$ cat src/rtl/io_write_arbiter.sv
// Two-port arbiter for the memory-mapped IO write path: CPU (port 0) and debug/loader (port 1).
// Define IO_WRITE_ARB_RR_EN for round-robin arbitration; otherwise port 0 has fixed priority.
module io_write_arbiter #(
    parameter int unsigned SETTLE_CYCLES = 1
) (
    input  logic        clk,
    input  logic        reset,
    input  logic        req0_valid,
    input  logic [31:0] req0_addr,
    input  logic [31:0] req0_wdata,
    output logic        req0_ready,
    input  logic        req1_valid,
    input  logic [31:0] req1_addr,
    input  logic [31:0] req1_wdata,
    output logic        req1_ready,
    output logic        io_en,
    output logic [31:0] io_addr,
    output logic [31:0] io_wdata,
    output logic        grant_id,
    output logic        busy,
    output logic [7:0]  drop_count
);

    localparam logic [1:0] ST_IDLE   = 2'd0;
    localparam logic [1:0] ST_STROBE = 2'd1;
    localparam logic [1:0] ST_SETTLE = 2'd2;

    localparam logic [3:0] LP_SETTLE_LAST =
        (SETTLE_CYCLES == 0) ? 4'd0 : 4'(SETTLE_CYCLES - 1);

    logic [1:0]  r_state;
    logic [3:0]  r_settle_cnt;
    logic        r_io_en;
    logic [31:0] r_io_addr;
    logic [31:0] r_io_wdata;
    logic        r_grant_id;
    logic        r_null;
    logic [7:0]  r_drop_count;
`ifdef IO_WRITE_ARB_RR_EN
    logic        r_last_grant;
`endif

    logic        w_idle;
    logic        w_pick0;
    logic        w_pick1;
    logic        w_accept;
    logic [31:0] w_sel_addr;
    logic [31:0] w_sel_wdata;
    logic        w_sel_null;

    // Ready is withheld during reset so no request is consumed by a reset cycle.
    assign w_idle = (r_state == ST_IDLE) && !reset;

`ifdef IO_WRITE_ARB_RR_EN
    assign w_pick1 = req1_valid && (!req0_valid || !r_last_grant);
`else
    assign w_pick1 = req1_valid && !req0_valid;
`endif
    assign w_pick0 = req0_valid && !w_pick1;

    assign w_accept    = w_idle && (w_pick0 || w_pick1);
    assign w_sel_addr  = w_pick1 ? req1_addr  : req0_addr;
    assign w_sel_wdata = w_pick1 ? req1_wdata : req0_wdata;
    assign w_sel_null  = (w_sel_addr[31:2] == 30'd0);

    always_ff @(posedge clk) begin
        if (reset) begin
            r_state      <= ST_IDLE;
            r_settle_cnt <= '0;
            r_io_en      <= 1'b0;
            r_io_addr    <= '0;
            r_io_wdata   <= '0;
            r_grant_id   <= 1'b0;
            r_null       <= 1'b0;
            r_drop_count <= '0;
`ifdef IO_WRITE_ARB_RR_EN
            r_last_grant <= 1'b1;
`endif
        end else begin
            r_io_en <= 1'b0;
            case (r_state)
                ST_IDLE: begin
                    if (w_accept) begin
                        r_io_addr  <= w_sel_addr;
                        r_io_wdata <= w_sel_wdata;
                        r_grant_id <= w_pick1;
                        r_null     <= w_sel_null;
                        // Strobe is registered here so it appears exactly in the STROBE cycle.
                        r_io_en    <= !w_sel_null;
`ifdef IO_WRITE_ARB_RR_EN
                        r_last_grant <= w_pick1;
`endif
                        r_state    <= ST_STROBE;
                    end
                end
                ST_STROBE: begin
                    if (r_null && (r_drop_count != 8'hFF)) begin
                        r_drop_count <= r_drop_count + 8'd1;
                    end
                    if (SETTLE_CYCLES == 0) begin
                        r_state <= ST_IDLE;
                    end else begin
                        r_settle_cnt <= LP_SETTLE_LAST;
                        r_state      <= ST_SETTLE;
                    end
                end
                ST_SETTLE: begin
                    if (r_settle_cnt == 4'd0) begin
                        r_state <= ST_IDLE;
                    end else begin
                        r_settle_cnt <= r_settle_cnt - 4'd1;
                    end
                end
                default: begin
                    r_state <= ST_IDLE;
                end
            endcase
        end
    end

    assign req0_ready = w_idle && w_pick0;
    assign req1_ready = w_idle && w_pick1;
    assign io_en      = r_io_en;
    assign io_addr    = r_io_addr;
    assign io_wdata   = r_io_wdata;
    assign grant_id   = r_grant_id;
    assign busy       = (r_state != ST_IDLE);
    assign drop_count = r_drop_count;

endmodule

$ cat config.mk
export PLATFORM = ihp-sg13g2
export DESIGN_NAME = io_write_arbiter
export DESIGN_NICKNAME = d
export VERILOG_FILES = /design/src/rtl/io_write_arbiter.sv
export SDC_FILE = /design/constraint.sdc
export NUM_CORES = 1
export LEC_CHECK = 0
export BUFFER_PORTS_ARGS = -buffer_cell sg13g2_buf_2
export CAP_MARGIN = 25
export CORE_UTILIZATION = 48
export DETAILED_ROUTE_END_ITERATION = 10
export PLACE_DENSITY_LB_ADDON = 0.1
export SLEW_MARGIN = 10
export SYNTH_ARGS = -nofsm -noshare
export SYNTH_HDL_FRONTEND = slang
export SYNTH_SLANG_ARGS = --single-unit
$ cat constraint.sdc
create_clock -name clk -period 2.8 [get_ports clk]
set_clock_uncertainty 0.15 [all_clocks]
set_input_delay 0.14 -clock clk [delete_from_list [all_inputs] [get_ports clk]]
set_output_delay 0.14 -clock clk [all_outputs]
set_load 0.01 [all_outputs]
# Yosys cells after proc, flatten, opt, wreduce, memory -nomap -nowiden
# Cells that the tools add are included.
dict set report totals {
  rom_bits 0
  latch_bits 0
  regBits 81
  n_memories 0
  input_bits 132
  output_inout_bits 77
  ram_bits 0
  word_cells 47
}
dict set report classes {
  mux 7
  n_lt_le_gt_ge 0
  div_mod_pow 0
  n_eq_ne 6
  bitwise 2
  mul 0
  addsub 2
  shifts 0
  n_reduce_logical 22
}
# cell n
set ops {}
lappend ops {{2-to-1 mux 32 bit} 2}
lappend ops {{zero test 30 bit} 1}
lappend ops {{adder 8 x 1 -> 8 bit (second input constant)} 1}
lappend ops {{!= test 8 bit (second input constant)} 1}
lappend ops {{case mux 4 bit (2 select lines)} 1}
lappend ops {{AND reduction 2 bit} 4}
lappend ops {{logical AND 1 bit} 7}
lappend ops {{!= test 2 bit (second input constant)} 3}
lappend ops {{case mux 2 bit (3 select lines)} 1}
lappend ops {{zero test 1 bit} 4}
lappend ops {{zero test 4 bit} 1}
lappend ops {{2-to-1 mux 2 bit} 2}
lappend ops {{2-to-1 mux 4 bit} 1}
lappend ops {{nonzero test 2 bit} 2}
lappend ops {{subtractor 4 x 1 -> 4 bit (second input constant)} 1}
lappend ops {{OR reduction 3 bit} 1}
lappend ops {{equality test 2 x 1 -> 1 bit (second input constant)} 1}
lappend ops {{equality test 2 bit (second input constant)} 1}
lappend ops {{zero test 2 bit} 1}
lappend ops {{inverter 1 bit} 2}
lappend ops {{logical OR 1 bit} 1}

# Depth between registers and ports, before layout
# Gate-level depths: netlist of the first run.
dict set report depth {
  word_depth 8
  ltp_mapped 10
  ltp_nobuf 7
}

# Worst setup path after synthesis of the first run
# Ideal clock, no wire load.
dict set report synth_timing {
  path_kind {register to register}
  startpoint {register r_state[1]}
  endpoint {register r_io_addr[12], in the netlist io_addr[12]}
  required_time_ns 2.522
  path_stages_with_launch 11
  setup_time_ns 0.128
  n_path_buf 3
  path_slack_ns 1.640
  t_arrival_ns 0.882
  period_less_slack_ns 1.160
  cell_sequence {dfrbpq_1 -> buf_16 -> nor2_2 -> inv_2 -> nor2_2 -> nand2b_2 -> inv_4 -> buf_16 -> buf_16 -> nor2_2 -> nor3_2}
}
dict set report synth_between {
  elab_chain_cells 4
}
# element line
set synth_lines {}
lappend synth_lines {{start, declared} 31} ;# logic [1:0] r_state;
lappend synth_lines {{start signal, assigned} 68} ;# r_state <= ST_IDLE;
lappend synth_lines {{start signal, assigned} 93} ;# r_state <= ST_STROBE;
lappend synth_lines {{start signal, assigned} 101} ;# r_state <= ST_IDLE;
lappend synth_lines {{zero test 2 bit *} {52, 81}}
lappend synth_lines {{logical AND 1 bit} 52} ;# assign w_idle = (r_state == ST_IDLE) && !reset;
lappend synth_lines {{logical AND 1 bit} 61} ;# assign w_accept = w_idle && (w_pick0 || w_pick1);
lappend synth_lines {{AND reduction 2 bit (no source line) *} -}
lappend synth_lines {{end signal, assigned} 84} ;# r_io_addr <= w_sel_addr;
lappend synth_lines {{end, declared} 34} ;# logic [31:0] r_io_addr;
# Mark *: on every way between the ends. The rest lies on a longest branch, timed or not.
# A chain may end at the register's enable or synchronous reset.

# Worst setup path in the final report of the first run
dict set report layout_timing {
  startpoint {input port req0_valid}
  endpoint {register r_io_addr[8], in the netlist io_addr[8]}
}
dict set report layout_between {
  elab_chain_cells 7
  elab_cells_between_ends 8
}
# element line
set layout_lines {}
lappend layout_lines {{start, declared} 8} ;# input logic req0_valid,
lappend layout_lines {{zero test 1 bit} 57} ;# assign w_pick1 = req1_valid && !req0_valid;
lappend layout_lines {{logical AND 1 bit} 57}
lappend layout_lines {{zero test 1 bit} 59} ;# assign w_pick0 = req0_valid && !w_pick1;
lappend layout_lines {{logical AND 1 bit} 59}
lappend layout_lines {{logical OR 1 bit} 61}
lappend layout_lines {{logical AND 1 bit} 61}
lappend layout_lines {{AND reduction 2 bit (no source line)} -}
# Parallel ways exist; a longest one is shown, timed or not.

==> metrics.yaml, run 1 <==
synth_commonest_cells: "nor2_1 (85), dfrbpq_1 (81), mux2_1 (65)"
taps: 0
required_ps: 2870
drive_gt1_share_pct: 35.22
hold_end: "io_en"
grt_antenna_before_repair: 0
worstReg2RegStart: "r_state[1]"
synth-main-ff-cell: "dfrbpq_1"
synth_seq_cells: 81
critPathLaunchType: "input pin"
tightest_slew_ps: 546.8
instances_no_fill: 920
end_kind: "register"
regToRegSetupSlack_ps: 1070
drv_cap: 0
syn_area_per_cell_um2: 18.71
portBuffers: 208
finalCritPeriodShare_pct: 72.52
drv_slew: 0
synth-seq-area-share_pct: 46.10
cellLeakagePower_nw: 385.6
ant_nets: 0
wl_per_cell_um: 25.04
vias_per_cell: 5.175
dp_hpwl_mm: 16.67
final_hold_viol_count: 0
cts_tree: "done"
metal2_length_mm: 13.23
min_path_cells: 4
grt_usage_pct: 10.92
route.vias.total: 4761
wl_metal4_um: 975
rows: 35
layout.nets: 1039
cts.path.max_buffers: 2
critical_path_peak_fanout: 8
regToRegEndpoint: "io_addr[8]"
synth_top_area_share_pct: 46.10
maxSlewHeadroom_pct: 78.19
netlist_instances: 460
p_per_area_mw_per_mm2: 228.9
fp.coreArea_mm2: 0.01765
metal3WireLength_mm: 8.828
hold_class: "in -> reg"
drt_iter0_markers: 218
cts_buffers: 17
antennaDiodeCount: 0
dr.pass1.iters: 4
insertion_delay_ps: 340
fin_tns_setup_ps: 0
die_x_um: 168.9
holdCritStartpoint: "req0_addr[31]"
cts-root-buf: "buf_4"
start_util_pct: 48.76
yosysTopAreaCell: "dfrbpq_1"
cp_data_arrival_time_ps: 2100
drv_fanout: 1
ios: 209
status: "finished with violations"
ys_warn_count: 1
die_h_um: 168.9
grt_max_degree: 17
synthToLayoutAreaGrowth_pct: 55.31
finalSetupViolCount: 0
yosys-top-cells-area: "dfrbpq_1 (46%), mux2_1 (14%), nor2_2 (7.6%), nor2_1 (7.2%), nor3_2 (5.7%)"
gp_congestion: 0.6269
clkTransAtPathRegs_ps: 40
cts_sinks: 81
reg2reg_depth: 9
htreeDepth: 4
drc_errors: 0
synth_cell_types: 36
dieArea_mm2: 0.02853
drt-total-wl_mm: 23.03
violations: "fanout limit"
post-synth-top-count-cell: "nor2_1"
crit_type: "in -> reg"
fin_crit_ps: 2031
first_global_vias: 4903
place_inst: 758
netlist_area_mm2: 0.008608
fmax_mhz: 492.5
rsz0062_at_grt: "false"
grt_overflow_total: 0
top_layer: "Metal4"
grt_pass1_wl_mm: 34.76
irDropWorstVdd_mv: 4.990
per-layer routing:
metal	global-route usage, %	vias up
Metal1	-	2465
Metal2	30.09	2163
Metal3	14.87	133
Metal4	0.5929	0
Metal5	0	-
critical path, stage by stage:
cell and delay (ps):
dlygate4sd3_1 360, buf_2 90, nor2b_1 420, buf_8 210, buf_2 160, mux2_1 180, dlygate4sd3_1 390, nor2_1 90
nor3_1 50
metrics by stage:
step	instance area, um2	hold slack (ps)	power (mW)	util, %	setup WS [ps]
final	13370	8.646	3.059	75.72	769.4
after global routing	13370	9.567	3.181	75.72	653.0
after global placement	10770	136.7	2.154	61.02	1102
after CTS	13370	17.54	3.060	75.72	757.9
after detailed placement	10770	151.7	2.163	61.02	1102
after floorplan	9188	120.6	2.012	-	1640
worst max-delay path by stage:
stage / to / from
3_3_place_gp: io_wdata[1] / r_state[1]
4_1_cts: io_addr[31] / req0_valid
3_5_place_dp: io_wdata[3] / r_state[1]
2_1_floorplan: io_addr[12] / r_state[1]
5_1_grt: io_addr[31] / req0_valid
6_report: io_addr[8] / req0_valid
layout make-up:
type                       count  area [um2]
sequential                    81        3968
clock inverter                15       81.65
multi-input combinational    341        3964
clock buffer                  17       391.9
fill                         752        4286
timing repair buffer         381        4345
inverter                       4       29.03
tie                           81       587.9
registers in the layout, indices dropped and copies added, names as in the netlist:
register	cells
drop_count	8
grant_id	1
io_addr	32
io_en	1
io_wdata	32
r_null	1
r_settle_cnt	4
r_state	2
logic make-up (layout without fill, tap and decap cells):
family / after synthesis / after routing / synth area share (%)
simple gates: 262 / 262 / 30.57
buf+inv: 37 / 417 / 7.757
flops: 81 / 81 / 46.10
compound gates: 10 / 10 / 1.117
mux: 65 / 65 / 13.70
xor+xnor: 4 / 4 / 0.6745
other cells: 1 / 81 / 0.08432
repair_timing:
| action | 4_1_cts | 5_1_grt |
|---|---|---|
| setup buffers | 0 | 0 |
| hold endpoints to repair | 71 | 0 |
| hold buffers | 130 | 0 |
| gates resized for setup | 0 | 0 |
| endpoints found under the setup margin | 0 | 0 |
where the power goes:
group | switching [mW] | internal [mW]
combinational | 0.243 | 0.334
sequential | 0.0380 | 1.68
clock | 0.322 | 0.447
cell usage in the layout, fill, tap and decap left out:
master,instances
or2_1,1
or3_1,2
a21o_1,1
buf_1,38
nand3b_1,2
a21oi_1,7
and3_1,3
nand3_1,4
nor4_1,15
or4_1,1
mux2_1,65
nand2b_2,1
buf_4,1
buf_2,212
inv_4,1
nand2_1,5
xor2_1,3
dlygate4sd3_1,130
a22oi_1,1
nor3_2,30
buf_8,17
inv_2,1
tiehi,81
nor2b_2,1
dfrbpq_1,81
and4_1,3
and2_1,2
nor2_2,60
nor2_1,85
xnor2_1,1
nor3_1,37
nor2b_1,3
inv_1,17
nand2b_1,3
o21ai_1,1
nand4_1,4
(Power assumes the default switching activity.)
==> run 2: changes to the inputs <==
==> constraint.sdc (replaced) <==
create_clock -name clk -period 2.13 [get_ports clk]
set_clock_uncertainty 0.15 [all_clocks]
set_input_delay 0.1065 -clock clk [delete_from_list [all_inputs] [get_ports clk]]
set_output_delay 0.1065 -clock clk [all_outputs]
set_load 0.01 [all_outputs]
==> run 2 against run 1 <==
Against the previous run: the run still ends with fanout limit unresolved; utilization increased by 0.44 points; clock power is 30% higher; register-to-register slack worse by 540 ps; hold slack better by 45 ps; die area stayed put; count of clock-buffer cells in the layout unchanged; wire length up 3.0%; sequential share of layout area shrank 0.17 points; first-iteration DRC count is 17% higher; critical path depth is the same; largest power group unchanged.
==> metrics.yaml, run 2 (synthesized netlist as in run 1, its figures left out) <==
die_h_um: 168.9
whs_ps: 53.70
dieArea_mm2: 0.02853
final_hold_viol_count: 0
cp_cell_sequence: "dlygate4sd3_1, buf_2, nor2b_1, buf_4, buf_2, mux2_1, dlygate4sd3_1, nor2_1, nor3_1"
cts_sinks: 81
first_global_vias: 5014
grt_usage_pct: 11.21
mostFrequentLayoutCell: "buf_2"
grt_max_degree: 17
cts-root-buf: "buf_4"
clkTransAtPathRegs_ps: 30
drv_fanout: 1
violations: "fanout limit"
rsz0062_at_grt: "false"
crit_type: "in -> reg"
synthToLayoutAreaGrowth_pct: 56.22
cts.path.max_buffers: 2
dp_hpwl_mm: 16.92
fin_crit_ps: 2024
taps: 0
irDropWorstVdd_mv: 6.958
min_path_cells: 5
insertion_delay_ps: 330
die_x_um: 168.9
drc_errors: 0
grt_overflow_total: 0
route.vias.total: 4835
cp_data_arrival_time_ps: 2090
layout.nets: 1043
gp_congestion: 0.6067
grt_pass1_wl_mm: 35.79
regToRegEndpoint: "io_addr[10]"
critPathLaunchType: "input pin"
htreeDepth: 4
status: "finished with violations"
setup_ws_ps: 106.4
maxSlewHeadroom_pct: 83.01
placed_area_mm2: 0.01080
cpPeakStageDelay_ps: 410
ios: 209
fmax_mhz: 494.2
postCtsSetupBuffers: 0
hold_end: "io_wdata[14]"
drt-total-wl_mm: 23.72
crit_family: "buffers and inverters"
antennaDiodeCount: 0
dr.pass1.iters: 5
hold_class: "in -> reg"
finalSetupViolCount: 0
drive_gt1_share_pct: 35.17
reg2reg_depth: 9
end_kind: "register"
start_util_pct: 48.76
ant_nets: 0
finalPower_mw: 4.020
grt_antenna_before_repair: 0
regToRegSetupSlack_ps: 530
ctsHoldBuffers: 133
drt_iter0_markers: 254
drv_slew: 0
drv_cap: 0
layout_common_cells: "buf_2 (211), dlygate4sd3_1 (133), nor2_1 (85), dfrbpq_1 (81), tiehi (81)"
cts_tree: "done"
instances_no_fill: 924
worstReg2RegStart: "r_state[1]"
fp.coreArea_mm2: 0.01765
cellLeakagePower_nw: 375.8
required_ps: 2190
rows: 35
portBuffers: 208
path_buf_inv: 5
crit_slowest_cell: "dlygate4sd3_1"
critical_path_peak_fanout: 8
fin_tns_setup_ps: 0
p_per_area_mw_per_mm2: 298.9
holdCritStartpoint: "req1_valid"
finalCritPeriodShare_pct: 95.00
cts-resized-gates: 0
cts_buffers: 17
fin_util_pct: 76.17
wl_per_cell_um: 25.67
final_area_mm2: 0.01345
tightest_slew_ps: 426.1
post-place-ws_ps: 537.3
place_inst: 759
vias_per_cell: 5.233
-- run 2: cell count changes in the layout (fill, tap and decap cells not counted), sizes merged --
cell         change
buf              +1
dlygate4sd3      +3
-- run 2: worst max path at each step --
| stage | start | endpoint | slack (ps) | depth (start not counted) |
|---|---|---|---|---|
| after floorplan | r_state[1] | io_addr[12] | 970 | 10 |
| after global placement | req1_valid | io_addr[7] | 600 | 7 |
| after detailed placement | req1_valid | io_wdata[28] | 540 | 7 |
| after CTS | req0_valid | io_wdata[28] | 140 | 9 |
| after global routing | req0_valid | io_wdata[30] | 20 | 9 |
| final | req0_valid | io_addr[5] | 110 | 9 |
-- run 2: metal layers --
layer / track usage, % / vias up / wire length, um
Metal1: - / 2471 / -
Metal2: 31.57 / 2222 / 13950
Metal3: 14.76 / 142 / 8869
Metal4: 0.5768 / 0 / 902
Metal5: 0 / - / 0
-- run 2: layout make-up --
class | instances | area, um2
Timing Repair Buffer | 385 | 4424
Clock inverter | 15 | 81.65
Sequential cell | 81 | 3968
Tie cell | 81 | 587.9
Multi-Input combinational cell | 341 | 3964
Clock buffer | 17 | 391.9
Fill cell | 781 | 4208
Inverter | 4 | 29.03
-- run 2: where the power goes --
group | internal [mW] | switching [mW]
clock | 0.587 | 0.413
combinational | 0.442 | 0.322
sequential | 2.20 | 0.0515
total | 3.23 | 0.787
-- run 2: worst reg2reg max path: cells and delay by family, from the launching register on --
kind / cells / stage delay (ps)
AND/OR/NAND/NOR: 5 / 550
flip-flops: 1 / 230
buffers and inverters: 4 / 530
==> run 3: changes to the inputs <==
==> constraint.sdc (replaced) <==
create_clock -name clk -period 2.57 [get_ports clk]
set_clock_uncertainty 0.15 [all_clocks]
set_input_delay 0.1285 -clock clk [delete_from_list [all_inputs] [get_ports clk]]
set_output_delay 0.1285 -clock clk [all_outputs]
set_load 0.01 [all_outputs]
==> run 3 against run 2 <==
Against the previous run: the run still ends with fanout limit unresolved; combinational power is 17% lower; setup slack improved by 460 ps; sequential share of layout area up 0.20 points; wire length fell by 1.8%; hold slack got worse by 33 ps; sequential power shrank 17%; largest cell class unchanged; highest routed layer is now Metal5.
==> metrics.yaml, run 3 (synthesized netlist as in run 1, its figures left out) <==
rows: 35
synthToLayoutAreaGrowth_pct: 55.14
first_global_vias: 4995
regToRegSetupSlack_ps: 570
grt_max_degree: 17
p_int_mw: 2.675
min_path_cells: 4
rsz0062_at_grt: "false"
grt_antenna_before_repair: 0
fp.coreArea_mm2: 0.01765
layout_common_cells: "buf_2 (209), dlygate4sd3_1 (129), nor2_1 (85), dfrbpq_1 (81), tiehi (81)"
final_hold_viol_count: 0
reg2reg_depth: 11
cts-root-buf: "buf_4"
dp_hpwl_mm: 16.89
nFillCells: 741
cellLeakagePower_nw: 389.4
combPwrFrac_pct: 18.9
crit_slowest_cell: "dlygate4sd3_1"
drt_iter0_markers: 304
die_h_um: 168.9
mostFrequentLayoutCell: "buf_2"
cts_tree: "done"
switching_power_mw: 0.6671
maxSlewHeadroom_pct: 87.42
hold_end: "io_en"
seqPwrFrac_pct: 55.8
ios: 209
taps: 0
drt-total-wl_mm: 23.31
status: "finished with violations"
antennaDiodeCount: 0
dieArea_mm2: 0.02853
holdCritStartpoint: "req0_addr[17]"
multi_input_area_mm2: 0.003964
grt_pass1_wl_mm: 35.62
hold_class: "in -> reg"
clock_power_share_pct: 25.3
htreeDepth: 4
insertion_delay_ps: 330
end_kind: "register"
finalCritPeriodShare_pct: 77.84
wl_per_cell_um: 25.33
gp_congestion: 0.6305
ant_nets: 0
vias_per_cell: 5.202
register_area_mm2: 0.003968
start_util_pct: 48.76
cts_buffers: 17
crit_family: "buffers and inverters"
violations: "fanout limit"
drc_errors: 0
fin_util_pct: 75.64
route.vias.total: 4786
layout.nets: 1039
cpPeakStageDelay_ps: 380
crit_type: "reg -> reg"
startpoint: "r_state[1]"
path_buf_inv: 6
grt_usage_pct: 11.02
dr.pass1.iters: 5
cts_sinks: 81
fmax_mhz: 499.9
drive_gt1_share_pct: 34.89
portBuffers: 208
tightest_slew_ps: 315.5
required_ps: 2630
critPathLaunchType: "register"
cp_cell_sequence: "nor2_2, inv_2, nor2_2, nand2b_2, inv_4, buf_1, buf_1, buf_1, nor2_2, nor3_2, dlygate4sd3_1"
p_per_area_mw_per_mm2: 250.3
p_sw_share_pct: 19.96
grt_overflow_total: 0
drv_cap: 0
fin_crit_ps: 2001
worstReg2RegStart: "r_state[1]"
finalSetupViolCount: 0
regToRegEndpoint: "io_wdata[8]"
clkTransAtPathRegs_ps: 40
die_x_um: 168.9
cts.path.max_buffers: 2
cp_data_arrival_time_ps: 2060
irDropWorstVdd_mv: 2.418
critical_path_peak_fanout: 7
cts-resized-gates: 0
fin_tns_setup_ps: 0
drv_slew: 0
path_depth: 11
drv_fanout: 1
==> run 3: cell count changes in the layout (fill, tap and decap cells not counted) <==
cell / delta
buf_2: -2
buf_4: -1
buf_8: -1
buf_1: +4
dlygate4sd3_1: -4
==> run 3: worst reg2reg max path: stages, from the launching register on <==
cell	delay [ps]
dfrbpq_1	240
nor2_2	110
inv_2	50
nor2_2	80
nand2b_2	150
inv_4	70
buf_1	140
buf_1	160
buf_1	210
nor2_2	70
nor3_2	80
dlygate4sd3_1	380
==> run 3: per-stage QoR <==
| step | setup WS (ps) | hold slack [ps] | instance area, um2 | instances | power (mW) |
|---|---|---|---|---|---|
| finish | 569.4 | 20.71 | 13350 | 920 | 3.342 |
| global route | 423.8 | 28.14 | 13350 | 920 | 3.468 |
| CTS | 573.0 | 15.78 | 13350 | 920 | 3.350 |
| floorplan | 1410 | 120.6 | 9188 | 540 | 2.192 |
| detailed placement | 856.9 | 144.1 | 10770 | 759 | 2.357 |
| global placement | 963.8 | 141.9 | 10770 | 759 | 2.345 |
==> run 3: timing repair <==
item                                   in CTS  in global routing
setup endpoints to repair                   0                  0
endpoints found under the hold margin      65                  0
hold buffers                              129                  0
setup buffers                               0                  0
==> run 3: how the worst max path moves through the flow <==
stage	endpoint	slack, ps
final	io_wdata[8]	570
after global routing	io_wdata[8]	420
after CTS	io_wdata[8]	570
after detailed placement	io_addr[10]	860
after global placement	io_addr[10]	960
after floorplan	io_addr[12]	1410
==> run 3: power groups by stage <==
stage	clock network [mW]	registers (mW)	logic (mW)
final	0.844	1.87	0.632
after detailed placement	0	1.88	0.473
after global routing	0.914	1.87	0.681
after CTS	0.865	1.87	0.618
after floorplan	0	1.89	0.299
after global placement	0	1.88	0.463
==> run 3: final cells by class <==
class                           count  area share (%)
Clock inverter                     15          0.6114
Multi-Input combinational cell    341           29.69
Tie cell                           81           4.402
Timing Repair Buffer              381           32.43
Inverter                            4          0.2174
Clock buffer                       17           2.935
Sequential cell                    81           29.71
==> run 3: per-layer routing <==
layer	global-route usage (%)	wire length, um	vias to the layer above
Metal3	15.08	8954	135
Metal4	0.3685	837	2
Metal2	30.48	13510	2188
Metal1	-	-	2461
Metal5	0	4	-
